## config.mk

```make
export PLATFORM = asap7
export DESIGN_NAME = tw_cmd_sequencer
export DESIGN_NICKNAME = d
export VERILOG_FILES = /design/src/rtl/tw_cmd_sequencer.sv
export SDC_FILE = /design/constraint.sdc
export NUM_CORES = 1
export LEC_CHECK = 0
export ABC_AREA = 1
export BUFFER_PORTS_ARGS = -buffer_cell BUFx2_ASAP7_75t_R
export CORE_ASPECT_RATIO = 0.75
export CORE_UTILIZATION = 32
export CORNER = TC
export DETAILED_ROUTE_END_ITERATION = 8
export PLACE_DENSITY = 0.57
export RECOVER_POWER = 50
export SYNTH_ARGS = -nofsm -noshare
export SYNTH_HDL_FRONTEND = slang
export SYNTH_SLANG_ARGS = --single-unit
```

## constraint.sdc

```tcl
# times in ps, capacitances in fF
create_clock -name in_clk -period 390 [get_ports in_clk]
set_input_delay 0 -clock in_clk [delete_from_list [all_inputs] [get_ports in_clk]]
set_output_delay 0 -clock in_clk [all_outputs]
set_load 1 [all_outputs]
```

## src/rtl/tw_cmd_sequencer.sv

```systemverilog
// Command front-end for the threewire master: queues register read/write
// requests, issues them one at a time and returns read data on a response port.
module tw_cmd_sequencer #(
   parameter int ADDR_BITS      = 9,
   parameter int DATA_BITS      = 16,
   parameter int DEPTH          = 4,
   parameter int PTR_BITS       = 2,
   parameter int TIMEOUT_CYCLES = 255
) (
   input  logic                 in_clk,
   input  logic                 in_rst_n,
   input  logic                 in_cmd_valid,
   output logic                 out_cmd_ready,
   input  logic                 in_cmd_wr,
   input  logic [ADDR_BITS-1:0] in_cmd_addr,
   input  logic [DATA_BITS-1:0] in_cmd_data,
   output logic                 out_rsp_valid,
   input  logic                 in_rsp_ready,
   output logic [ADDR_BITS-1:0] out_rsp_addr,
   output logic [DATA_BITS-1:0] out_rsp_data,
   output logic                 out_rsp_err,
   output logic                 out_tw_start,
   output logic                 out_tw_mode_wr,
   output logic [ADDR_BITS-1:0] out_tw_addr,
   output logic [DATA_BITS-1:0] out_tw_wr_data,
   input  logic                 in_tw_active,
   input  logic [DATA_BITS-1:0] in_tw_rd_data,
   output logic                 out_busy,
   output logic [PTR_BITS:0]    out_fifo_level,
   output logic                 out_timeout_err,
   input  logic                 in_err_clr
);

   localparam int CNT_BITS   = $clog2(TIMEOUT_CYCLES + 1);
   localparam int ENTRY_BITS = 1 + ADDR_BITS + DATA_BITS;

   localparam logic [PTR_BITS:0]    LVL_FULL = DEPTH[PTR_BITS:0];
   localparam logic [PTR_BITS:0]    LVL_ZERO = {(PTR_BITS+1){1'b0}};
   localparam logic [PTR_BITS:0]    LVL_ONE  = (PTR_BITS+1)'(1'b1);
   localparam logic [PTR_BITS-1:0]  PTR_ONE  = PTR_BITS'(1'b1);
   localparam logic [CNT_BITS-1:0]  CNT_ZERO = {CNT_BITS{1'b0}};
   localparam logic [CNT_BITS-1:0]  CNT_ONE  = CNT_BITS'(1'b1);
   localparam logic [CNT_BITS-1:0]  CNT_LAST = CNT_BITS'(TIMEOUT_CYCLES - 1);

   typedef enum logic [1:0] {
      ST_IDLE      = 2'd0,
      ST_START     = 2'd1,
      ST_WAIT_DONE = 2'd2,
      ST_RSP       = 2'd3
   } state_t;

   state_t                 state_q, state_d;
   logic [ENTRY_BITS-1:0]  mem_q [DEPTH];
   logic [ENTRY_BITS-1:0]  mem_d [DEPTH];
   logic [PTR_BITS-1:0]    wr_ptr_q, wr_ptr_d;
   logic [PTR_BITS-1:0]    rd_ptr_q, rd_ptr_d;
   logic [PTR_BITS:0]      level_q, level_d;
   logic                   cmd_ready_q, cmd_ready_d;
   logic                   busy_q, busy_d;
   logic [CNT_BITS-1:0]    cnt_q, cnt_d;
   logic                   tw_start_q, tw_start_d;
   logic                   tw_mode_wr_q, tw_mode_wr_d;
   logic [ADDR_BITS-1:0]   tw_addr_q, tw_addr_d;
   logic [DATA_BITS-1:0]   tw_wr_data_q, tw_wr_data_d;
   logic                   rsp_valid_q, rsp_valid_d;
   logic [ADDR_BITS-1:0]   rsp_addr_q, rsp_addr_d;
   logic [DATA_BITS-1:0]   rsp_data_q, rsp_data_d;
   logic                   rsp_err_q, rsp_err_d;
   logic                   timeout_err_q, timeout_err_d;

   logic                   push_s;
   logic                   pop_s;
   logic                   timeout_s;
   logic                   head_wr_s;
   logic [ADDR_BITS-1:0]   head_addr_s;
   logic [DATA_BITS-1:0]   head_data_s;

   // Next-state logic for the FIFO, the sequencing FSM and all registered outputs.
   always_comb begin
      state_d       = state_q;
      mem_d         = mem_q;
      wr_ptr_d      = wr_ptr_q;
      rd_ptr_d      = rd_ptr_q;
      level_d       = level_q;
      cnt_d         = cnt_q;
      tw_start_d    = tw_start_q;
      tw_mode_wr_d  = tw_mode_wr_q;
      tw_addr_d     = tw_addr_q;
      tw_wr_data_d  = tw_wr_data_q;
      rsp_valid_d   = rsp_valid_q;
      rsp_addr_d    = rsp_addr_q;
      rsp_data_d    = rsp_data_q;
      rsp_err_d     = rsp_err_q;
      timeout_s     = 1'b0;

      push_s = in_cmd_valid & cmd_ready_q;
      pop_s  = (state_q == ST_IDLE) && (level_q != LVL_ZERO);
      {head_wr_s, head_addr_s, head_data_s} = mem_q[rd_ptr_q];

      if (push_s) begin
         mem_d[wr_ptr_q] = {in_cmd_wr, in_cmd_addr, in_cmd_data};
         wr_ptr_d        = wr_ptr_q + PTR_ONE;
      end else begin
         wr_ptr_d        = wr_ptr_q;
      end

      if (pop_s) begin
         rd_ptr_d = rd_ptr_q + PTR_ONE;
      end else begin
         rd_ptr_d = rd_ptr_q;
      end

      case ({push_s, pop_s})
         2'b10:   level_d = level_q + LVL_ONE;
         2'b01:   level_d = level_q - LVL_ONE;
         default: level_d = level_q;
      endcase

      case (state_q)
         ST_IDLE: begin
            if (pop_s) begin
               tw_mode_wr_d = head_wr_s;
               tw_addr_d    = head_addr_s;
               tw_wr_data_d = head_data_s;
               tw_start_d   = 1'b1;
               cnt_d        = CNT_ZERO;
               state_d      = ST_START;
            end else begin
               state_d      = ST_IDLE;
            end
         end
         ST_START: begin
            // An in-progress master always beats a coincident timeout.
            if (in_tw_active) begin
               tw_start_d = 1'b0;
               cnt_d      = CNT_ZERO;
               state_d    = ST_WAIT_DONE;
            end else if (cnt_q == CNT_LAST) begin
               tw_start_d = 1'b0;
               cnt_d      = CNT_ZERO;
               timeout_s  = 1'b1;
               if (!tw_mode_wr_q) begin
                  rsp_valid_d = 1'b1;
                  rsp_addr_d  = tw_addr_q;
                  rsp_data_d  = {DATA_BITS{1'b1}};
                  rsp_err_d   = 1'b1;
                  state_d     = ST_RSP;
               end else begin
                  state_d     = ST_IDLE;
               end
            end else begin
               cnt_d = cnt_q + CNT_ONE;
            end
         end
         ST_WAIT_DONE: begin
            if (!in_tw_active) begin
               if (!tw_mode_wr_q) begin
                  rsp_valid_d = 1'b1;
                  rsp_addr_d  = tw_addr_q;
                  rsp_data_d  = in_tw_rd_data;
                  rsp_err_d   = 1'b0;
                  state_d     = ST_RSP;
               end else begin
                  state_d     = ST_IDLE;
               end
            end else begin
               state_d = ST_WAIT_DONE;
            end
         end
         ST_RSP: begin
            if (in_rsp_ready) begin
               rsp_valid_d = 1'b0;
               state_d     = ST_IDLE;
            end else begin
               state_d     = ST_RSP;
            end
         end
         default: begin
            tw_start_d = 1'b0;
            state_d    = ST_IDLE;
         end
      endcase

      if (timeout_s) begin
         timeout_err_d = 1'b1;
      end else if (in_err_clr) begin
         timeout_err_d = 1'b0;
      end else begin
         timeout_err_d = timeout_err_q;
      end

      cmd_ready_d = (level_d != LVL_FULL);
      busy_d      = (state_d != ST_IDLE) || (level_d != LVL_ZERO);
   end

   // State and output registers; reset abandons any command in flight.
   always_ff @(posedge in_clk or negedge in_rst_n) begin
      if (!in_rst_n) begin
         state_q       <= ST_IDLE;
         for (int i = 0; i < DEPTH; i++) begin
            mem_q[i] <= {ENTRY_BITS{1'b0}};
         end
         wr_ptr_q      <= {PTR_BITS{1'b0}};
         rd_ptr_q      <= {PTR_BITS{1'b0}};
         level_q       <= LVL_ZERO;
         cmd_ready_q   <= 1'b1;
         busy_q        <= 1'b0;
         cnt_q         <= CNT_ZERO;
         tw_start_q    <= 1'b0;
         tw_mode_wr_q  <= 1'b0;
         tw_addr_q     <= {ADDR_BITS{1'b0}};
         tw_wr_data_q  <= {DATA_BITS{1'b0}};
         rsp_valid_q   <= 1'b0;
         rsp_addr_q    <= {ADDR_BITS{1'b0}};
         rsp_data_q    <= {DATA_BITS{1'b0}};
         rsp_err_q     <= 1'b0;
         timeout_err_q <= 1'b0;
      end else begin
         state_q       <= state_d;
         mem_q         <= mem_d;
         wr_ptr_q      <= wr_ptr_d;
         rd_ptr_q      <= rd_ptr_d;
         level_q       <= level_d;
         cmd_ready_q   <= cmd_ready_d;
         busy_q        <= busy_d;
         cnt_q         <= cnt_d;
         tw_start_q    <= tw_start_d;
         tw_mode_wr_q  <= tw_mode_wr_d;
         tw_addr_q     <= tw_addr_d;
         tw_wr_data_q  <= tw_wr_data_d;
         rsp_valid_q   <= rsp_valid_d;
         rsp_addr_q    <= rsp_addr_d;
         rsp_data_q    <= rsp_data_d;
         rsp_err_q     <= rsp_err_d;
         timeout_err_q <= timeout_err_d;
      end
   end

   assign out_cmd_ready   = cmd_ready_q;
   assign out_busy        = busy_q;
   assign out_fifo_level  = level_q;
   assign out_tw_start    = tw_start_q;
   assign out_tw_mode_wr  = tw_mode_wr_q;
   assign out_tw_addr     = tw_addr_q;
   assign out_tw_wr_data  = tw_wr_data_q;
   assign out_rsp_valid   = rsp_valid_q;
   assign out_rsp_addr    = rsp_addr_q;
   assign out_rsp_data    = rsp_data_q;
   assign out_rsp_err     = rsp_err_q;
   assign out_timeout_err = timeout_err_q;

endmodule

```

# After elaboration in Yosys (flattened, before gate mapping)
# Cells that the tools add are included.
# op_classes
n_eq_ne,15
magnitude_cmp,3
reduce_logical,17
muxes,50
add_sub_neg,5
bitwise,3
# ops
op,n
$bwmux W104,1
$mux W16,5
$mux W26,3
$bmux W26 S2,1
$demux W26 S2,1
$mux W9,4
$pmux W16 S2,1
$mux W8,3
$mux W1,19
$pmux W9 S2,1
$pmux W8 S2,1
$ne A2 B2 Y1 const B,7
$mux W2,5
$reduce_bool A3 Y1,3
$add A8 B1 Y8 const B,1
$eq A8 B8 Y1 const B,1
$pmux W2 S4,1
$reduce_bool A2 Y1,4
$eq A2 B2 Y1 const B,3
$ge A3 B3 Y1 const B,2
$ne A3 B3 Y1 const B,2
$not A2 Y3,2
$pmux W3 S2,1
$reduce_and A6 Y1,1
other kinds (15),20
# totals
ff_bits,178
out_inout_bits,60
wordCells,113
inputBits,48

# Logic depth before layout (Yosys ltp)
# Gate-level depths: netlist of the first run.
# depth
word_depth,6
depth_mapped,10
ltp_nobuf,9

# Worst setup path before layout of the first run
# OpenSTA, ideal clock, no wires.
# synth_path
path_kind,reg2reg
start,register state_q[1]
end,register rsp_addr_q[5] (netlist: out_rsp_addr[5])
stages_incl_launch_ff,10
path_buffers,1
period_less_slack_ps,293.7
arrival_time_ps,274.9
slack_ps,96.3
cell_sequence,DFFASRHQNx1 INVx2 NOR2x2 NAND2x2 INVx2 NAND2x2 INVx1 OAI21x1 BUFx3 AO21x2
# synth_between
elab_chain_len,3
word_cells_on_any_way,8
# synth_rtl
element,line,rtl
"start, declared",52,"state_t state_q, state_d;"
"start signal, assigned",219,state_q <= state_d;
$eq A2 B1 Y1 or $eq A2 B2 Y1 (tied branches),119,case (state_q)
$ne A2 B2 Y1 (no source line) or $reduce_bool A2 Y1 (tied branches),--,
$reduce_and A4 Y1 (no source line),--,
"end signal, assigned",214,rsp_addr_q <= {ADDR_BITS{1'b0}};
"end signal, assigned",232,rsp_addr_q <= rsp_addr_d;
"end, declared",66,"logic [ADDR_BITS-1:0] rsp_addr_q, rsp_addr_d;"
# Several ways; a longest one is shown, not always the timed one.
# A chain may end at the register's enable or synchronous reset.

# Worst setup path in the final report of the first run
# layout_path
start,register level_q[0] (netlist: out_fifo_level[0])
end,register tw_wr_data_q[8] (netlist: out_tw_wr_data[8])
# layout_between
elab_chain_len,3
# layout_rtl
element,line,rtl
"start, declared",57,"logic [PTR_BITS:0] level_q, level_d;"
"start signal, assigned",223,level_q <= level_d;
$reduce_bool A3 Y1,97,pop_s = (state_q == ST_IDLE) && (level_q != LVL_ZERO);
$logic_and A1 B1 Y1,97,
$reduce_and A2 Y1 (no source line),--,
"end signal, assigned",212,tw_wr_data_q <= {DATA_BITS{1'b0}};
"end signal, assigned",230,tw_wr_data_q <= tw_wr_data_d;
"end, declared",64,"logic [DATA_BITS-1:0] tw_wr_data_q, tw_wr_data_d;"
# No other way between the ends.

==> results.py, run 1 <==
metrics = {
    "drt": {
        "firstDrtPassIters": 4,
        "wl_mm": 2.75,
        "postRouteAntennaNets": 0,
        "post_drt_wl_per_cell_um": 1.88,
        "vias": 9197,
        "drcViolationCount": 0,
        "avgViaCountPerCell": 6.31,
        "drt_iter0_drc": 230,
    },
    "placement": {
        "gp_congestion": 0.526,
        "dpl_cell_area_um2": 143,
        "dp_cells": 1225,
        "dp_slack_ps": 66.5,
        "io_buffers": 107,
        "hpwl_mm": 1.67,
    },
    "grt": {
        "grt-ovfl-total": 0,
        "grt_max_degree": 75,
        "grt_pass1_wl_mm": 4.42,
        "grt_pass1_vias": 8583,
        "grtUsageTotal": 0.0724,
    },
    "pwr": {
        "leakagePower_uw": 0.107,
        "pwr_density_cell_nw_per_um2": 18200,
        "comb_power_share": 0.444,
        "p_sw_frac": 0.364,
        "internal_power_uw": 1900,
        "vdd_drop_max_v": 0.00533,
        "clkPwrFrac": 0.190,
        "switchingPower_uw": 1090,
        "seq_power_share": 0.365,
    },
    "floorplan": {
        "rows": 63,
        "die-area_um2": 478,
        "coreArea_um2": 389,
        "die_h_um": 19.2,
        "initial_core_util": 0.324,
        "die_w_um": 24.9,
        "ios": 108,
    },
    "clocking": {
        "htreeDepth": 4,
        "clock_path_buffers": 2,
        "clkTransAtPathRegs_ps": 14,
        "clock_sinks": 178,
        "insertion_delay_ps": 80,
        "cts_root_buf": "BUFx8",
        "cts_tree": "built",
        "cts-buffers-inserted": 17,
    },
    "worst_setup_path": {
        "cp_max_fo": 27,
        "worstPathRequired_ps": 447,
        "endpoint_kind": "flip-flop",
        "critPathKind": "reg -> reg",
        "slowest_stage": "DFFASRHQNx1",
        "critPathMaxStageDelay_ps": 90,
        "regToRegStartpoint": "out_fifo_level[0]",
        "r2r_cells": 4,
        "cp-start-kind": "flip-flop",
        "r2r_end": "out_tw_wr_data[8]",
        "crit_start": "out_fifo_level[0]",
        "rrSetupSlack_ps": 69,
        "path_cells": "NAND2x1, OAI21x1, INVx2, AO221x1",
        "cp_data_arrival_time_ps": 379,
    },
    "finish": {
        "final_cells": 1457,
        "layout-drive-gt1-share": 0.316,
        "diodes": 0,
        "nFillCells": 1980,
        "regArea_um2": 67.5,
        "final_core_util": 0.423,
        "syn_to_final_growth_pct": 30.5,
        "multiInputGateArea_um2": 50.1,
        "final_cell_area_um2": 164,
        "nets": 1366,
    },
    "sta": {
        "hold_viol_final": 0,
        "rsz0062_at_grt": "false",
        "setup_viol": 0,
        "max_freq_ghz": 3.11,
        "tns_ps": 0,
        "setup_ws_ps": 68.6,
        "max_slew_margin": -0.101,
        "slew_viol_final": 75,
        "tightest_slew_ps": 352,
        "fin_crit_ps": 321,
        "fin_crit_sh": 0.824,
        "finalClockSkew_ps": 6.33,
    },
    "synth": {
        "synth_top_area_frac": 0.535,
        "syn_inst": 849,
        "ys_types": 26,
        "yosys-top-cells-area": "DFFASRHQNx1 (54%), AO21x1 (13%), NOR2x1 (9.5%)",
        "synth_area_per_cell_um2": 0.148,
        "ys_ff_latch": 178,
        "synthAdderAreaFrac": 0,
        "synth_simple_gate_area_frac": 0.171,
        "synth_top_area_cell": "DFFASRHQNx1",
        "synth-compound-area-share": 0.220,
        "synth_comb_area_leader": "compound AO/OA/AOI/OAI gates",
        "synthXorXnorAreaFrac": 0.00636,
        "synth_area_um2": 126,
        "seq_area_frac_synth": 0.535,
        "synth_warnings": 1,
    },
    "outcome": {
        "status": "complete, but fails checks",
        "violations": "max-slew violations",
    },
    "min_path": {
        "hold_depth": 5,
        "hp-start": "in_cmd_addr[3]",
        "min_to": "mem_q[19]",
        "hp-class": "in -> reg",
    },
    "run": {
        "maxCapViolCount": 0,
    },
}
-- cell usage in the layout (no fill, tap or decap), drive strengths merged --
master,count
NOR2,140
OAI21,23
XOR2,5
OA21,2
AO221,14
OR3,1
AND2,38
INV,104
AOI21,49
AND3,8
AND4,18
BUF,350
AO21,191
TIEHI,178
DFFASRHQN,178
NAND2,24
AOI22,1
OAI22,1
NAND3,6
-- what timing repair did --
| action | CTS | global route |
|---|---|---|
| hold buffers | 200 | 0 |
| setup buffers | 0 | 0 |
| hold endpoints to repair | 203 | 0 |
-- worst max path at each step --
| stage | slack (ps) | cells after the start | end |
|---|---|---|---|
| after CTS | 65 | 4 | out_tw_wr_data[4] |
| after detailed placement | 66 | 4 | out_tw_wr_data[9] |
| final | 69 | 4 | out_tw_wr_data[8] |
| after floorplan | 96 | 9 | out_rsp_addr[5] |
| after global placement | 72 | 4 | out_tw_wr_data[1] |
| after global routing | 55 | 4 | out_tw_wr_data[1] |
-- cells by family (layout without fill, tap and decap cells) --
group / Yosys count / count (layout)
compound gates: 281 / 281
xor+xnor: 5 / 5
buf+inv: 149 / 454
flops: 178 / 178
other cells: 1 / 178
simple gates: 235 / 235
-- registers in the layout (all words and copies together), names as in the netlist, 2 cells and up --
name            count
out_rsp_addr        9
cnt_q               8
state_q             2
out_tw_addr         9
out_fifo_level      3
out_tw_wr_data     16
wr_ptr_q            2
rd_ptr_q            2
mem_q             104
out_rsp_data       16
-- per-stage QoR --
step | power (µW) | hold WS [ps]
final | 2990 | 2.99
after global routing | 3120 | 0.174
after CTS | 3010 | 0.0355
after detailed placement | 2360 | 15.0
after global placement | 2350 | 15.0
after floorplan | 2130 | -26.7
-- cells in the mapped netlist --
| master | count |
|---|---|
| AND4x1 | 18 |
| AO221x1 | 14 |
| AND3x1 | 8 |
| OAI21x1 | 23 |
| AOI22x1 | 1 |
| INVx2 | 6 |
| OA21x2 | 2 |
| BUFx2 | 38 |
| NOR2x2 | 3 |
| NOR2x1 | 137 |
| OAI22x1 | 1 |
| INVx1 | 90 |
| INVx3 | 1 |
| NAND3x1 | 6 |
| DFFASRHQNx1 | 178 |
| NAND2x2 | 3 |
| NAND2x1 | 21 |
| TIEHIx1 | 1 |
| AOI21x1 | 49 |
| AO21x1 | 187 |
| BUFx3 | 13 |
| XOR2x2 | 5 |
| OR3x1 | 1 |
| BUFx6f | 1 |
| AO21x2 | 4 |
| AND2x2 | 38 |
-- layout make-up --
type                    instances  area share
tie cells                     178      0.0473
repair buffers                325       0.146
clock inverters                 7     0.00346
well taps                     126      0.0223
multi-input cells             521       0.305
clock buffers                  25      0.0387
flip-flops and latches        178       0.410
inverters                      97      0.0266
-- power groups by stage --
stage / Sequential, µW / Combinational, µW / Clock (µW)
2_1_floorplan: 1080 / 1050 / 0
3_3_place_gp: 1100 / 1250 / 0
3_5_place_dp: 1100 / 1260 / 0
4_1_cts: 1090 / 1340 / 578
5_1_grt: 1110 / 1410 / 594
6_report: 1090 / 1330 / 570
-- worst max-delay path: cells and delay by family, from the launching register on --
kind | cells | cell delay (ps)
buffers and inverters | 1 | 77
DFF | 1 | 90
AOI/OAI and AO/OA | 2 | 85
and+or+nand+nor | 1 | 41
-- per-layer routing --
metal / global-route usage / wire length, µm
M2: 0.183 / 1200
M4: 0.0210 / 198
M5: 0.0155 / 71
M3: 0.136 / 1270
M6: 0 / 0
M7: 0 / 0
Power figures use the tool's default switching activity.
==> run 2: changes to the inputs <==
--- a/config.mk
+++ b/config.mk
@@ -11,7 +11,7 @@
 export CORE_UTILIZATION = 32
 export CORNER = TC
 export DETAILED_ROUTE_END_ITERATION = 8
-export PLACE_DENSITY = 0.57
+export PLACE_DENSITY = 0.58
 export RECOVER_POWER = 50
 export SYNTH_ARGS = -nofsm -noshare
 export SYNTH_HDL_FRONTEND = slang
==> constraint.sdc (replaced) <==
# times in ps, capacitances in fF
create_clock -name in_clk -period 279 [get_ports in_clk]
set_input_delay 0 -clock in_clk [delete_from_list [all_inputs] [get_ports in_clk]]
set_output_delay 0 -clock in_clk [all_outputs]
set_load 1 [all_outputs]
==> results.py, run 2 (synthesis results as in run 1) <==
metrics = {
    "worst_setup_path": {
        "rrSetupSlack_ps": 4,
        "path_cells": "INVx3, NOR2x2, NAND2x2, NOR2x2, NAND2x2, INVx2, OAI21x1, BUFx10, NOR2x1, AO21x2",
        "regToRegStartpoint": "cnt_q[0]",
        "critPathKind": "reg -> reg",
        "crit_start": "cnt_q[0]",
        "r2r_end": "out_rsp_addr[4]",
        "endpoint_kind": "flip-flop",
        "cp_max_fo": 25,
        "cp-endpoint": "out_rsp_addr[4]",
        "crit_family": "simple AND/OR/NAND/NOR gates",
        "worstPathRequired_ps": 349,
        "cp_data_arrival_time_ps": 344,
        "critPathMaxStageDelay_ps": 68,
        "r2r_cells": 10,
        "path_depth": 10,
        "cp-start-kind": "flip-flop",
        "slowest_stage": "DFFASRHQNx1",
        "path_buf_inv": 3,
    },
    "sta": {
        "max_freq_ghz": 3.64,
        "setup_viol": 0,
        "fin_crit_sh": 0.984,
        "max_slew_margin": 0.294,
        "hold_viol_final": 0,
        "rsz0062_at_grt": "true",
        "tns_ps": 0,
        "fin_crit_ps": 275,
        "slew_viol_final": 0,
        "tightest_slew_ps": 226,
        "finalClockSkew_ps": 5.96,
    },
    "grt": {
        "grt_max_degree": 53,
        "grt_pass1_vias": 8679,
        "grt_pass1_wl_mm": 4.41,
        "grtUsageTotal": 0.0720,
        "grt-ovfl-total": 0,
    },
    "finish": {
        "syn_to_final_growth_pct": 32.8,
        "final_cell_mix": "BUFx2 (317), AO21x1 (187), DFFASRHQNx1 (178), TIEHIx1 (178), NOR2x1 (137)",
        "final_cell_area_um2": 167,
        "top_register": "mem_q",
        "layout-drive-gt1-share": 0.330,
        "largest_reg_flops": 104,
        "final_common_cell": "BUFx2",
        "nets": 1397,
        "diodes": 0,
    },
    "drt": {
        "wl_mm": 2.76,
        "avgViaCountPerCell": 6.24,
        "drcViolationCount": 0,
        "drt_iter0_drc": 190,
        "vias": 9269,
        "postRouteAntennaNets": 0,
        "post_drt_wl_per_cell_um": 1.86,
        "firstDrtPassIters": 4,
    },
    "clocking": {
        "clkTransAtPathRegs_ps": 13,
        "clock_sinks": 178,
        "cts_tree": "built",
        "insertion_delay_ps": 79,
        "cts_root_buf": "BUFx8",
        "clock_path_buffers": 2,
        "htreeDepth": 4,
        "cts-buffers-inserted": 17,
    },
    "pwr": {
        "pwr_density_cell_nw_per_um2": 25500,
        "finalPower_uw": 4270,
        "vdd_drop_max_v": 0.00914,
        "leakagePower_uw": 0.111,
    },
    "min_path": {
        "hp-class": "in -> reg",
        "hold_depth": 5,
    },
    "placement": {
        "dpl_cell_area_um2": 146,
        "hpwl_mm": 1.76,
        "io_buffers": 107,
        "gp_congestion": 0.530,
    },
    "outcome": {
        "status": "finished, final reports clean",
    },
    "floorplan": {
        "ios": 108,
        "die_h_um": 19.2,
        "rows": 63,
        "initial_core_util": 0.324,
        "coreArea_um2": 389,
        "die_w_um": 24.9,
        "die-area_um2": 478,
    },
    "run": {
        "maxCapViolCount": 0,
    },
}
[run 2: changes by cell type in the layout (fill, tap and decap cells not counted)]
cell and change:
BUFx2 +3, INVx3 -3, INVx2 +1, BUFx10 +3, INVx5 -1, BUFx8 +1
INVx1 -1, BUFx3 +23, BUFx6f +2
[run 2: how the worst min path moves through the flow]
stage / from / end
2_1_floorplan: in_rst_n / out_cmd_ready
3_3_place_gp: in_err_clr / out_timeout_err
3_5_place_dp: in_err_clr / out_timeout_err
4_1_cts: in_cmd_wr / mem_q[103]
5_1_grt: in_cmd_data[0] / mem_q[52]
6_report: in_cmd_wr / mem_q[103]
[run 2: repair_timing]
item	in CTS	in global routing
endpoints found under the setup margin	0	25
hold endpoints to repair	186	2
hold buffers	200	1
setup buffers	0	6
[run 2: power breakdown]
| group | switching, µW | internal [µW] |
|---|---|---|
| clock network | 301 | 488 |
| logic | 977 | 995 |
| registers | 250 | 1260 |
[run 2: through the flow]
step | setup slack (ps) | utilization | hold WS [ps] | std cells
global route | -2.56 | 0.431 | 0.336 | 1485
global placement | 13.1 | 0.375 | 15.6 | 1249
detailed placement | 6.46 | 0.375 | 15.4 | 1249
finish | 4.47 | 0.431 | 1.91 | 1485
CTS | 4.50 | 0.430 | 0.376 | 1478
floorplan | -9.56 | - | -26.7 | 1026
[run 2: per-layer routing]
layer / global-route usage / wire (µm) / up-vias
M3: 0.139 / 1290 / 453
M4: 0.0196 / 220 / 79
M7: 0 / 0 / -
M5: 0.0146 / 67 / 0
M1: - / - / 3589
M6: 0 / 0 / 0
M2: 0.181 / 1180 / 5148
[run 2: area by class of cell]
type / instances / area, µm²
fillers: 1964 / 221
tie cells: 178 / 7.79
clock buffers: 26 / 6.53
repair buffers: 356 / 27.2
clock inverters: 3 / 0.248
well taps: 126 / 3.67
multi-input cells: 521 / 50.1
flip-flops and latches: 178 / 67.5
inverters: 97 / 4.39
[run 2: worst reg2reg max path: stages, from the launching register on]
cell,delay [ps]
DFFASRHQNx1,68
INVx3,17
NOR2x2,15
NAND2x2,16
NOR2x2,20
NAND2x2,19
INVx2,9
OAI21x1,16
BUFx10,33
NOR2x1,26
AO21x2,26
